### config.mk
export PLATFORM = asap7
export DESIGN_NAME = lc4_writeback
export DESIGN_NICKNAME = d
export VERILOG_FILES = /design/src/rtl/lc4_pkg.sv /design/src/rtl/lc4_nzp_gen.sv /design/src/rtl/lc4_writeback.sv
export SDC_FILE = /design/constraint.sdc
export NUM_CORES = 1
export LEC_CHECK = 0
export CAP_MARGIN = 5
export CORE_MARGIN = 0.5
export CORE_UTILIZATION = 65
export CORNER = TC
export CTS_CLUSTER_SIZE = 16
export DETAILED_ROUTE_END_ITERATION = 6
export DONT_BUFFER_PORTS = 1
export PLACE_DENSITY_LB_ADDON = 0.3
export SLEW_MARGIN = 10
export SYNTH_ARGS = -nofsm -noshare
export SYNTH_HDL_FRONTEND = slang
export SYNTH_SLANG_ARGS = --single-unit
### constraint.sdc
# times in ps, capacitances in fF
create_clock -name clk -period 740 [get_ports clk]
set_input_delay 74 -clock clk [delete_from_list [all_inputs] [get_ports clk]]
set_output_delay 74 -clock clk [all_outputs]
set_load 0.5 [all_outputs]
### src/rtl/lc4_pkg.sv
// Shared LC4 definitions: opcode encodings, reset defaults and NZP bit positions.
package lc4_pkg;

    localparam logic [3:0] OP_BR      = 4'b0000;
    localparam logic [3:0] OP_ARITH   = 4'b0001;
    localparam logic [3:0] OP_CMP     = 4'b0010;
    localparam logic [3:0] OP_JSR     = 4'b0100;
    localparam logic [3:0] OP_LOGIC   = 4'b0101;
    localparam logic [3:0] OP_LDR     = 4'b0110;
    localparam logic [3:0] OP_STR     = 4'b0111;
    localparam logic [3:0] OP_RTI     = 4'b1000;
    localparam logic [3:0] OP_CONST   = 4'b1001;
    localparam logic [3:0] OP_SHIFT   = 4'b1010;
    localparam logic [3:0] OP_JMP     = 4'b1100;
    localparam logic [3:0] OP_HICONST = 4'b1101;
    localparam logic [3:0] OP_TRAP    = 4'b1111;

    localparam logic [15:0] RESET_PC_DEFAULT  = 16'h8200;
    localparam logic [2:0]  NZP_RESET_DEFAULT = 3'b010;

    // Bit positions inside the {N,Z,P} vector.
    typedef enum logic [1:0] {
        NZP_P = 2'd0,
        NZP_Z = 2'd1,
        NZP_N = 2'd2
    } nzp_bit_e;

endpackage

### src/rtl/lc4_nzp_gen.sv
// Classifies a 16-bit two's-complement value into a one-hot {N,Z,P} code.
module lc4_nzp_gen
    import lc4_pkg::*;
(
    input  logic [15:0] data,
    output logic [2:0]  nzp
);

    always_comb begin
        nzp = 3'b000;
        if (data[15])
            nzp[NZP_N] = 1'b1;
        else if (data == 16'h0000)
            nzp[NZP_Z] = 1'b1;
        else
            nzp[NZP_P] = 1'b1;
    end

endmodule

### src/rtl/lc4_writeback.sv
// LC4 writeback/commit stage: registers the regfile write, NZP, branch outcome and next PC.
module lc4_writeback
    import lc4_pkg::*;
#(
    parameter logic [15:0] RESET_PC  = RESET_PC_DEFAULT,
    parameter logic [2:0]  NZP_RESET = NZP_RESET_DEFAULT
) (
    input  logic        clk,
    input  logic        rst,
    input  logic        gwe,
    input  logic        i_valid,
    input  logic [15:0] i_insn,
    input  logic [15:0] i_pc,
    input  logic [15:0] i_alu_result,
    input  logic [15:0] i_dmem_data,
    output logic        o_valid,
    output logic        o_rd_we,
    output logic [2:0]  o_rd_sel,
    output logic [15:0] o_rd_data,
    output logic        o_nzp_we,
    output logic [2:0]  o_nzp,
    output logic        o_branch_taken,
    output logic [15:0] o_pc,
    output logic        o_illegal
);

    logic [3:0]  opcode;
    logic [15:0] pc1;
    logic [15:0] wb_data;
    logic [2:0]  wb_rd;
    logic        wb_we;
    logic        nzp_we;
    logic        illegal;
    logic [15:0] next_pc;
    logic [2:0]  new_nzp;

    // Immediate/offset fields were already consumed by the ALU.
    logic unused_insn_bits;
    assign unused_insn_bits = ^i_insn[8:0];

    assign opcode = i_insn[15:12];
    assign pc1    = i_pc + 16'd1;

    always_comb begin
        wb_data = i_alu_result;
        wb_rd   = i_insn[11:9];
        wb_we   = 1'b0;
        nzp_we  = 1'b0;
        illegal = 1'b0;
        next_pc = pc1;
        case (opcode)
            OP_ARITH, OP_LOGIC, OP_CONST, OP_SHIFT, OP_HICONST: begin
                wb_we  = 1'b1;
                nzp_we = 1'b1;
            end
            OP_LDR: begin
                wb_data = i_dmem_data;
                wb_we   = 1'b1;
                nzp_we  = 1'b1;
            end
            OP_JSR, OP_TRAP: begin
                wb_data = pc1;
                wb_rd   = 3'd7;
                wb_we   = 1'b1;
                nzp_we  = 1'b1;
                next_pc = i_alu_result;
            end
            OP_CMP: begin
                nzp_we = 1'b1;
            end
            OP_STR: begin
            end
            OP_RTI, OP_JMP: begin
                next_pc = i_alu_result;
            end
            // Branch tests the NZP currently held, i.e. the previous commit's result.
            OP_BR: begin
                if (|(i_insn[11:9] & o_nzp))
                    next_pc = i_alu_result;
            end
            default: begin
                illegal = 1'b1;
            end
        endcase
    end

    lc4_nzp_gen u_nzp_gen (
        .data (wb_data),
        .nzp  (new_nzp)
    );

    always_ff @(posedge clk) begin
        if (rst) begin
            o_valid        <= 1'b0;
            o_rd_we        <= 1'b0;
            o_rd_sel       <= 3'd0;
            o_rd_data      <= 16'h0000;
            o_nzp_we       <= 1'b0;
            o_nzp          <= NZP_RESET;
            o_branch_taken <= 1'b0;
            o_pc           <= RESET_PC;
            o_illegal      <= 1'b0;
        end else if (gwe) begin
            o_valid <= i_valid;
            if (i_valid) begin
                o_rd_we        <= wb_we;
                o_rd_sel       <= wb_rd;
                o_rd_data      <= wb_data;
                o_nzp_we       <= nzp_we;
                o_branch_taken <= (next_pc != pc1);
                o_pc           <= next_pc;
                o_illegal      <= illegal;
                if (nzp_we)
                    o_nzp <= new_nzp;
            end else begin
                o_rd_we        <= 1'b0;
                o_nzp_we       <= 1'b0;
                o_branch_taken <= 1'b0;
                o_illegal      <= 1'b0;
            end
        end
    end

endmodule

# Yosys cells after proc, flatten, opt, wreduce, memory -nomap -nowiden
# Index checks and enable logic that the tools add are counted.
# word_totals
ff_bits	43
elab_cells	49
# op_classes
addsub	1
eq_ne	13
mux	15
bitwise	1
n_reduce_logical	10
# ops
op	n
$pmux W16 S2	2
$eq A4 B4 Y1 const B	6
$add A16 B1 Y16 const B	1
$eq A4 B3 Y1 const B	4
$logic_not A16 Y1	1
$mux W16	1
$ne A16 B16 Y1	1
$reduce_or A13 Y1	1
$mux W1	10
$reduce_or A9 Y1	1
$reduce_or A8 Y1	1
$eq A4 B1 Y1 const B	1
$eq A4 B2 Y1 const B	1
$logic_not A4 Y1	1
$reduce_or A4 Y1	1
$and A3 B3 Y3	1
$mux W3	1
$reduce_and A3 Y1	1
$reduce_or A3 Y1	1
$mux W2	1
$reduce_and A2 Y1	1
$reduce_or A2 Y1	1

# Longest topological paths before layout
# Gate-level depths: netlist of run 1.
# logic_depth
word_depth	6
mapped_depth	11
mapped_depth_nobuf	8

# By module
# Synthesis of run 1 repeated with hierarchy kept, for this count alone.
# hier_totals
hier_cells	371
area_unflattened_um2	44.294
# by_module_without_submodules
module	n_inst	cells_each	area_each_um2	seq_area_each_um2
lc4_writeback	1	363	43.550	12.539
lc4_nzp_gen	1	8	0.744	0.000

# Worst setup path before layout of run 1
# OpenSTA, ideal clock, no wires.
# synth_timing
path_kind	input -> register
from	input port i_pc[2]
to	register o_nzp[0]
setup_time_ps	6.3
arrival_ps	375.1
slack_ps	358.5
cell_stages	9
path_buffers	1
path_cell_list	AND4x1 -> BUFx6f -> AND2x2 -> AND4x1 -> XOR2x2 -> AO222x2 -> OR4x1 -> OR4x1 -> AO32x1
# synth_between
elab_chain_cells	5
# synth_rtl
item	line	text
start: declaration	lc4_writeback.sv:13	input logic [15:0] i_pc,
$add A16 B1 Y16 (*)	lc4_writeback.sv:42	assign pc1 = i_pc + 16'd1;
$pmux W16 S2 (*)	lc4_writeback.sv:51	case (opcode)
$logic_not A16 Y1	lc4_nzp_gen.sv:13	else if (data == 16'h0000)
$mux W1	lc4_nzp_gen.sv:13	
$mux W2 (*)	lc4_nzp_gen.sv:11	if (data[15])
end signal: assignment	lc4_writeback.sv:114	o_nzp <= new_nzp;
end: declaration	lc4_writeback.sv:21	output logic [2:0] o_nzp,
# Every way passes the cells marked *; elsewhere a longest branch is shown, timed or not.
# A chain may end at the register's enable or synchronous reset.

# Worst setup path after layout of run 1
# Ends and elaborated chain as after synthesis.

==> results of run 1 <==
area by class of cell:
type	count	area share, %
tap	58	3.93
timing repair buffer	1	0.203
sequential	43	29.1
clock inverter	2	0.406
clock buffer	6	1.32
multi-input combinational	213	59.2
inverter	57	5.79
critical path, cell delays in order:
cell and delay, ps:
AND4x1 62, AND2x2 40, AND4x1 35, XOR2x2 31
AO222x2 45, OR4x1 41, OR4x1 44, AO32x1 33
layer usage:
layer	part of all wire [%]	global-route usage, %	vias up	routed length, um
M5	6.9	4.65	0	55
M2	35	27.4	1525	282
M4	16	6.69	52	126
M1	-	-	1133	-
M6	0	0	0	0
M3	42	21.2	247	336
M7	0	0	-	0
flip-flops by register name, indices dropped and copies added (netlist names):
| signal | count |
|---|---|
| o_branch_taken | 1 |
| o_rd_sel | 3 |
| o_illegal | 1 |
| o_pc | 16 |
| o_nzp | 3 |
| o_rd_we | 1 |
| o_rd_data | 16 |
| o_valid | 1 |
| o_nzp_we | 1 |
power by group through the flow:
stage               Combinational, uW  Sequential (uW)  Clock, uW
finish                           36.1             76.5       37.6
global route                     37.8             76.7       39.7
CTS                              36.1             76.5       37.8
detailed placement               36.0             79.5          0
global placement                 35.5             79.6          0
floorplan                        35.2             79.2          0
stage by stage:
| stage | cells | hold WS, ps | setup WS [ps] | util, % | area, sq um |
|---|---|---|---|---|---|
| detailed placement | 372 | 58.0 | 326 | 67.6 | 42.3 |
| global placement | 372 | 57.6 | 328 | 67.6 | 42.3 |
| floorplan | 335 | 56.4 | 359 | - | 42.4 |
| CTS | 380 | 3.32 | 389 | 68.8 | 43.1 |
| finish | 380 | 4.10 | 388 | 68.8 | 43.1 |
| global route | 380 | 1.92 | 385 | 68.8 | 43.1 |
cell families after synthesis:
logic type / Yosys count
AO/OA/AOI/OAI: 90
buffers and inverters: 79
AND/OR/NAND/NOR: 87
XOR/XNOR: 36
flip-flops: 43
worst max path at each step:
stage                        from  cells past startpoint                     to
after floorplan           i_pc[2]                      9  o_nzp[0]$_SDFFE_PP0P_
after global placement    i_pc[2]                      8  o_nzp[0]$_SDFFE_PP0P_
after detailed placement  i_pc[2]                      8  o_nzp[0]$_SDFFE_PP0P_
after CTS                 i_pc[2]                      8  o_nzp[0]$_SDFFE_PP0P_
after global routing      i_pc[2]                      8  o_nzp[0]$_SDFFE_PP0P_
final                     i_pc[2]                      8  o_nzp[0]$_SDFFE_PP0P_
cell usage in the layout (no fill, tap or decap), drive strengths merged, types with 2 or more instances in the layout:
cell type	netlist	final
OA211	35	35
NOR2	4	4
OA21	6	6
AO221	2	2
OR5	3	3
XOR2	15	15
AND3	9	9
AND2	12	12
OAI21	3	3
AO222	15	15
AOI21	2	2
OR3	7	7
AO32	2	2
AOI211	9	9
AND4	6	6
DFFHQN	43	43
BUF	22	7
OR2	2	2
INV	57	59
AO21	13	13
OR4	4	4
XNOR2	21	21
NAND2	38	38
==> flow_metrics.env, run 1 <==
export IMPL_dieArea_sq_um=82.4
export IMPL_min_delay_path_depth=1
export IMPL_rsz0062_at_grt="false"
export IMPL_synth_comb_area_leader="compound AO/OA/AOI/OAI gates"
export IMPL_path_clk_slew_ps=42
export IMPL_yosys_area_top_type="DFFHQNx1"
export IMPL_cellPowerDensity_nw_per_um2=3490
export IMPL_p_leak_uw=0.0324
export IMPL_pwr_share_comb_pct=24.0
export IMPL_avgSynthCellArea_sq_um=0.127
export IMPL_drt_wl_total_um=801
export IMPL_cp_arrival_ps=407
export IMPL_fmax_mhz=2840
export IMPL_syn_to_final_growth_pct=1.62
export IMPL_p_total_uw=150
export IMPL_hold_start="rst"
export IMPL_tightest_slew_ps=183
export IMPL_fillCellCount=332
export IMPL_synth_xor_area_share_pct=13.7
export IMPL_hold_buffers=0
export IMPL_globalplace_congestion=0.551
export IMPL_io_pins=111
export IMPL_synthArstFlopShare_pct=0
export IMPL_fin_crit_sh_pct=47.6
export IMPL_setup_viol=0
export IMPL_diodes=0
export IMPL_grt_total_usage_pct=12.1
export IMPL_seq_power_share_pct=50.9
export IMPL_hold_class="in -> reg"
export IMPL_drcViolationCount=0
export IMPL_synthAdderAreaFrac_pct=0
export IMPL_synth_compound_area_share_pct=27.3
export IMPL_antenna_left=0
export IMPL_layout_min_cycle_time_ps=352
export IMPL_clk_latency_ps=56
export IMPL_numCtsBuffers=5
export IMPL_worstPathRequired_ps=796
export IMPL_synth_fp_nets=403
export IMPL_start_util_pct=67.7
export IMPL_seq_area_sq_um=12.5
export IMPL_cts_sinks=43
export IMPL_crit_fanout=9
export IMPL_clock_skew_ps=5.30
export IMPL_numPortBuffers=0
export IMPL_synthTopCellsByArea="DFFHQNx1 30%, OA211x2 9.6%, NAND2x1 7.4%, XNOR2x2 7.2%, AO222x2 6.2%"
export IMPL_fp_dieW_um=9.08
export IMPL_p_switching_uw=42.9
export IMPL_post_cts_setup_buffers=0
export IMPL_htree_levels=2
export IMPL_seq_area_frac_synth_pct=29.6
export IMPL_synth_area_sq_um=42.4
export IMPL_ys_types=35
export IMPL_start_kind="input port"
export IMPL_layout_drive_gt1_share_pct=36.3
export IMPL_yosys_warnings=1
export IMPL_setup_tns_final_ps=0
export IMPL_hold_end="o_nzp_we$_SDFFE_PP0P_"
export IMPL_r2r_end="o_pc[9]$_SDFFE_PP1P_"
export IMPL_intPower_uw=107
export IMPL_swShare_pct=28.6
export IMPL_peakVddDrop_uv=934
export IMPL_ys_ff_latch=43
export IMPL_via_count=2957
export IMPL_multi_input_area_sq_um=25.5
export IMPL_drtPass1Iterations=4
export IMPL_grt_max_degree=60
export IMPL_ys_top_cells_by_count="57 x INVx1, 43 x DFFHQNx1, 36 x NAND2x1"
export IMPL_first_global_vias=2710
export IMPL_pwr_share_clk_pct=25.0
export IMPL_status="finished, final reports clean"
export IMPL_yosys_area_share_simple_pct=19.2
export IMPL_setup_worst_path_end_class="register"
export IMPL_synth_most_common_cell="INVx1"
export IMPL_ys_flop_type="DFFHQNx1"
export IMPL_slew_headroom_pct=43.0
export IMPL_die_h_um=9.08
export IMPL_drv_cap=0
export IMPL_cts_root_buf="BUFx2"
export IMPL_synth_top_area_share_pct=29.6
export IMPL_drtIter0Drc=64
export IMPL_cts_path_max_buffers=2
export IMPL_vias_per_cell=7.78
export IMPL_fp_row_count=29
export IMPL_grt_pass1_wl_mm=1.23
export IMPL_core_sq_um=62.6
export IMPL_hold_violations=0
export IMPL_wl_per_cell_um=2.11
export IMPL_slew_violations=0
export IMPL_worstReg2RegStart="o_nzp[1]$_SDFFE_PP1P_"
export IMPL_rrSetupSlack_ps=445
export IMPL_crit_type="in -> reg"
export IMPL_grt_overflow_total=0
export IMPL_syn_inst=335
export IMPL_dp_hpwl_um=625
export IMPL_ctsResizeCount=0
export IMPL_cts_tree="done"
export IMPL_fin_nets=389
export IMPL_ff2ff_path_depth=8
No activity file was read; power rests on OpenSTA's default activity.
==> inputs of run 2 (changes only) <==
- CORE_UTILIZATION: 65 -> 57
- clock period: 740 -> 290 ps (I/O delays scaled with it)
==> flow_metrics.env, run 2 (synthesis gave the netlist of run 1 again) <==
export IMPL_drtIter0Drc=32
export IMPL_via_count=3182
export IMPL_cts_tree="done"
export IMPL_seq_power_share_pct=46.3
export IMPL_antenna_left=0
export IMPL_cts_sinks=43
export IMPL_start_kind="input port"
export IMPL_clk_latency_ps=54
export IMPL_cts_root_buf="BUFx2"
export IMPL_layout_min_cycle_time_ps=274
export IMPL_dieArea_sq_um=92.6
export IMPL_layout_common_cells="57 x INVx1, 43 x DFFHQNx1, 36 x NAND2x1"
export IMPL_instances_no_fill=425
export IMPL_drcViolationCount=0
export IMPL_drtPass1Iterations=4
export IMPL_stdcell_area_sq_um=47.3
export IMPL_io_pins=111
export IMPL_grt_total_usage_pct=12.0
export IMPL_reg_top3="o_pc: 16 flops, o_rd_data: 16 flops"
export IMPL_pwr_share_clk_pct=28.0
export IMPL_status="finished, final reports clean"
export IMPL_path_clk_slew_ps=40
export IMPL_fp_row_count=31
export IMPL_wl_per_cell_um=2.11
export IMPL_fmax_mhz=3640
export IMPL_fin_nets=430
export IMPL_crit_fanout=7
export IMPL_drt_wl_total_um=897
export IMPL_hold_violations=0
export IMPL_seq_area_sq_um=12.5
export IMPL_swShare_pct=26.7
export IMPL_diodes=0
export IMPL_crit_path_start="i_pc[0]"
export IMPL_htree_levels=2
export IMPL_peakVddDrop_uv=2540
export IMPL_rsz0062_at_grt="false"
export IMPL_p_total_uw=422
export IMPL_worstReg2RegStart="o_nzp[0]$_SDFFE_PP0P_"
export IMPL_fillCellCount=401
export IMPL_multi_input_area_sq_um=25.8
export IMPL_clock_skew_ps=3.98
export IMPL_grt_pass1_wl_mm=1.38
export IMPL_first_global_vias=2896
export IMPL_cp_arrival_ps=327
export IMPL_core_sq_um=71.4
export IMPL_drv_cap=0
export IMPL_cellPowerDensity_nw_per_um2=8920
export IMPL_hold_class="in -> reg"
export IMPL_setup_worst_path_end_class="register"
export IMPL_die_h_um=9.62
export IMPL_globalplace_congestion=0.549
export IMPL_vias_per_cell=7.49
export IMPL_fp_dieW_um=9.62
export IMPL_cts_path_max_buffers=2
export IMPL_grt_max_degree=50
export IMPL_slew_violations=0
export IMPL_place_area_sq_um=45.2
export IMPL_intPower_uw=309
export IMPL_tightest_slew_ps=166
export IMPL_crit_type="in -> reg"
export IMPL_fin_crit_sh_pct=94.6
export IMPL_start_util_pct=59.4
export IMPL_grt_overflow_total=0
export IMPL_numPortBuffers=0
export IMPL_layout_drive_gt1_share_pct=43.8
export IMPL_dpl_cell_count=403
export IMPL_p_switching_uw=113
export IMPL_worstPathRequired_ps=343
export IMPL_holdWs_ps=3.77
export IMPL_setup_viol=0
export IMPL_final_common_cell="INVx1"
export IMPL_slew_headroom_pct=48.0
export IMPL_p_leak_uw=0.0386
export IMPL_dp_hpwl_um=702
export IMPL_pwr_share_comb_pct=25.7
export IMPL_hold_start="i_pc[0]"
export IMPL_numCtsBuffers=5
export IMPL_syn_to_final_growth_pct=11.6
export IMPL_post_cts_setup_buffers=0
run 2: changes by cell type in the layout (fill, tap and decap cells not counted):
| cell | previous run | this run |
|---|---|---|
| AND2x2 | 11 | 10 |
| AND2x4 | 1 | 2 |
| AND3x1 | 8 | 7 |
| AND3x4 | 0 | 1 |
| BUFx10 | 1 | 3 |
| BUFx2 | 5 | 19 |
| BUFx3 | 1 | 24 |
| BUFx6f | 0 | 4 |
| INVx3 | 1 | 0 |
| INVx5 | 1 | 0 |
| OR2x2 | 2 | 1 |
| OR2x6 | 0 | 1 |
run 2: routing by layer:
layer  up-vias  part of all wire (%)  global-route usage, %  wire [um]
M6           0                     0                      0          0
M7           -                     0                      0          0
M2        1670                    38                   27.9        342
M5           0                   5.8                   3.85         52
M1        1216                     -                      -          -
M4          52                    12                   5.31        112
M3         244                    43                   21.9        389
run 2: final timing paths:
check                               end  slack (ps)  cells after the start
hold / removal     o_pc[0]$_SDFFE_PP0P_           4                      3
hold reg to reg    o_pc[6]$_SDFFE_PP0P_          57                      1
setup / recovery  o_nzp[0]$_SDFFE_PP0P_          16                      9
setup reg to reg   o_pc[3]$_SDFFE_PP0P_          24                      8
run 2: cell type report:
cell class / count / share of cell area (%)
repair buffers: 42 / 7.83
well taps: 62 / 3.82
flip-flops and latches: 43 / 26.5
clock buffers: 8 / 2.07
inverters: 57 / 5.27
multi-input cells: 213 / 54.5
run 2: per-stage QoR:
| stage | setup WS, ps | utilization, % | setup TNS [ps] |
|---|---|---|---|
| 2_1_floorplan | -35.5 | - | -66.8 |
| 3_3_place_gp | -40.8 | 63.3 | -97.0 |
| 3_5_place_dp | -42.7 | 63.3 | -100 |
| 4_1_cts | 12.1 | 66.0 | 0 |
| 5_1_grt | 15.8 | 66.2 | 0 |
| 6_report | 15.6 | 66.2 | 0 |
run 2: what timing repair did:
item | in CTS | in global routing
hold buffers | 13 | 1
endpoints found under the hold margin | 17 | 1
setup endpoints to repair | 0 | 1
gates resized for setup | 0 | 1
run 2: critical path: stages:
cell and delay (ps):
AND4x1 32, BUFx6f 23, AND3x4 27, XOR2x2 27, AO222x2 43, OR5x1 38
OR3x1 30, OR4x1 44, AO32x1 33
run 2: power by group through the flow:
stage | Combinational, uW | Sequential [uW] | Clock, uW
3_5_place_dp | 102 | 203 | 0
5_1_grt | 113 | 196 | 124
4_1_cts | 107 | 195 | 119
6_report | 109 | 195 | 118
3_3_place_gp | 101 | 203 | 0
2_1_floorplan | 90.0 | 202 | 0
==> inputs of run 3 (changes only) <==
--- a/config.mk
+++ b/config.mk
@@ -6,5 +6,5 @@
 export NUM_CORES = 1
 export LEC_CHECK = 0
-export CAP_MARGIN = 5
+export CAP_MARGIN = 0
 export CORE_MARGIN = 0.5
 export CORE_UTILIZATION = 57
==> constraint.sdc (replaced) <==
# times in ps, capacitances in fF
create_clock -name clk -period 230 [get_ports clk]
set_input_delay 46 -clock clk [delete_from_list [all_inputs] [get_ports clk]]
set_output_delay 46 -clock clk [all_outputs]
set_load 0.5 [all_outputs]
==> flow_metrics.env, run 3 (synthesis gave the netlist of run 1 again) <==
export IMPL_setup_worst_path_end_class="register"
export IMPL_crit_type="in -> reg"
export IMPL_dieArea_sq_um=92.6
export IMPL_hold_start="i_pc[0]"
export IMPL_cts_tree="done"
export IMPL_fmax_mhz=3450
export IMPL_grt_total_usage_pct=12.2
export IMPL_clk_latency_ps=54
export IMPL_reg_top3="o_pc: 16 flops, o_rd_data: 16 flops"
export IMPL_rsz0062_at_grt="true"
export IMPL_violations="setup timing"
export IMPL_layout_min_cycle_time_ps=290
export IMPL_intPower_uw=351
export IMPL_swShare_pct=28.2
export IMPL_start_kind="input port"
export IMPL_path_clk_slew_ps=37
export IMPL_worstReg2RegStart="o_nzp[2]$_SDFFE_PP0P_"
export IMPL_instances_no_fill=433
export IMPL_slew_violations=0
export IMPL_drtPass1Iterations=4
export IMPL_via_count=3178
export IMPL_dpl_cell_count=412
export IMPL_p_leak_uw=0.0410
export IMPL_grt_max_degree=59
export IMPL_grt_overflow_total=0
export IMPL_hold_violations=0
export IMPL_ff2ff_path_depth=8
export IMPL_peakVddDrop_uv=2850
export IMPL_min_delay_path_depth=2
export IMPL_cellPowerDensity_nw_per_um2=10000
export IMPL_numPortBuffers=0
export IMPL_slew_headroom_pct=69.4
export IMPL_io_pins=111
export IMPL_worstPathRequired_ps=283
export IMPL_place_area_sq_um=46.4
export IMPL_fin_crit_sh_pct=126
export IMPL_cts_path_max_buffers=2
export IMPL_htree_levels=2
export IMPL_fp_row_count=31
export IMPL_p_switching_uw=138
export IMPL_drt_wl_total_um=901
export IMPL_pwr_share_comb_pct=30.3
export IMPL_numCtsBuffers=5
export IMPL_antenna_left=0
export IMPL_final_common_cell="INVx1"
export IMPL_diodes=0
export IMPL_dp_hpwl_um=713
export IMPL_status="finished with violations"
export IMPL_first_global_vias=3011
export IMPL_syn_to_final_growth_pct=14.9
export IMPL_core_sq_um=71.4
export IMPL_cts_sinks=43
export IMPL_setup_viol=21
export IMPL_seq_power_share_pct=50.4
export IMPL_fillCellCount=389
export IMPL_wl_per_cell_um=2.08
export IMPL_die_h_um=9.62
export IMPL_grt_pass1_wl_mm=1.37
export IMPL_drcViolationCount=0
export IMPL_layout_common_cells="57 x INVx1, 43 x DFFHQNx1, 36 x BUFx3"
export IMPL_fin_nets=440
export IMPL_multi_input_area_sq_um=26.5
export IMPL_layout_drive_gt1_share_pct=46.1
export IMPL_seq_area_sq_um=12.5
export IMPL_vias_per_cell=7.34
export IMPL_tightest_slew_ps=97.8
export IMPL_drtIter0Drc=103
export IMPL_stdcell_area_sq_um=48.7
export IMPL_hold_end="o_pc[0]$_SDFFE_PP0P_"
export IMPL_drv_cap=0
export IMPL_worst_slack_ps=-60.0
export IMPL_fp_dieW_um=9.62
export IMPL_globalplace_congestion=0.625
export IMPL_setup_tns_final_ps=-486
export IMPL_r2r_end="o_pc[9]$_SDFFE_PP1P_"
export IMPL_cp_arrival_ps=343
export IMPL_crit_fanout=7
export IMPL_rrSetupSlack_ps=-26
export IMPL_pwr_share_clk_pct=19.3
export IMPL_start_util_pct=59.4
export IMPL_clock_skew_ps=4.55
export IMPL_hold_class="in -> reg"
export IMPL_cts_root_buf="BUFx2"
==> run 3: cell types whose count changed in the layout (fill, tap and decap cells not counted), sizes merged <==
cell,change
OR2,+1
BUF,+7
==> run 3: power by group through the flow <==
stage          sequential [uW]  combinational (uW)  clock, uW
6_report                   246                 148       94.1
5_1_grt                    247                 154        100
4_1_cts                    246                 144       94.4
3_5_place_dp               256                 136          0
3_3_place_gp               256                 135          0
2_1_floorplan              255                 120          0
==> run 3: repair_timing <==
item / in CTS / in global routing
gates resized for setup: 6 / 5
cloned: 1 / 0
pin swaps: 17 / 5
setup endpoints to repair: 20 / 21
setup buffers: 3 / 5
hold endpoints to repair: 15 / 2
hold buffers: 6 / 2
==> run 3: worst max path at each step <==
| stage | to | from | depth (start not counted) |
|---|---|---|---|
| detailed placement | o_nzp[0]$_SDFFE_PP0P_ | i_pc[0] | 9 |
| floorplan | o_nzp[0]$_SDFFE_PP0P_ | i_pc[0] | 9 |
| global route | o_nzp[0]$_SDFFE_PP0P_ | i_pc[0] | 9 |
| global placement | o_nzp[0]$_SDFFE_PP0P_ | i_pc[0] | 9 |
| finish | o_nzp[0]$_SDFFE_PP0P_ | i_pc[0] | 9 |
| CTS | o_nzp[0]$_SDFFE_PP0P_ | i_pc[0] | 9 |
==> run 3: final cells by class <==
cell class,count,share of cell area (%)
clock buffer,6,0.898
inverter,57,5.12
multi-input combinational,214,54.4
sequential,43,25.8
tap,62,3.71
timing repair buffer,51,10.1
==> run 3: worst max-delay path: stages <==
cell     delay [ps]
AND4x1           32
BUFx6f           23
AND2x4           24
AND4x1           30
XOR2x2           29
AO222x2          45
OR4x1            36
OR4x1            43
AO32x1           32
==> run 3: stage by stage <==
step           utilization (%)  power [uW]  setup slack, ps  hold slack, ps
2_1_floorplan                -         375             -112            48.8
3_3_place_gp              65.0         391             -119            43.1
3_5_place_dp              65.0         392             -123            42.9
4_1_cts                   67.1         485            -57.6          0.0282
5_1_grt                   68.2         501            -59.2           0.662
6_report                  68.2         489            -60.0            3.09
==> run 3: per-layer routing <==
layer	wire, um	GRT usage, %	vias up
M1	-	-	1233
M3	425	24.5	218
M4	120	6.31	70
M2	288	23.4	1657
M6	0	0	0
M7	0	0	-
M5	67	5.37	0
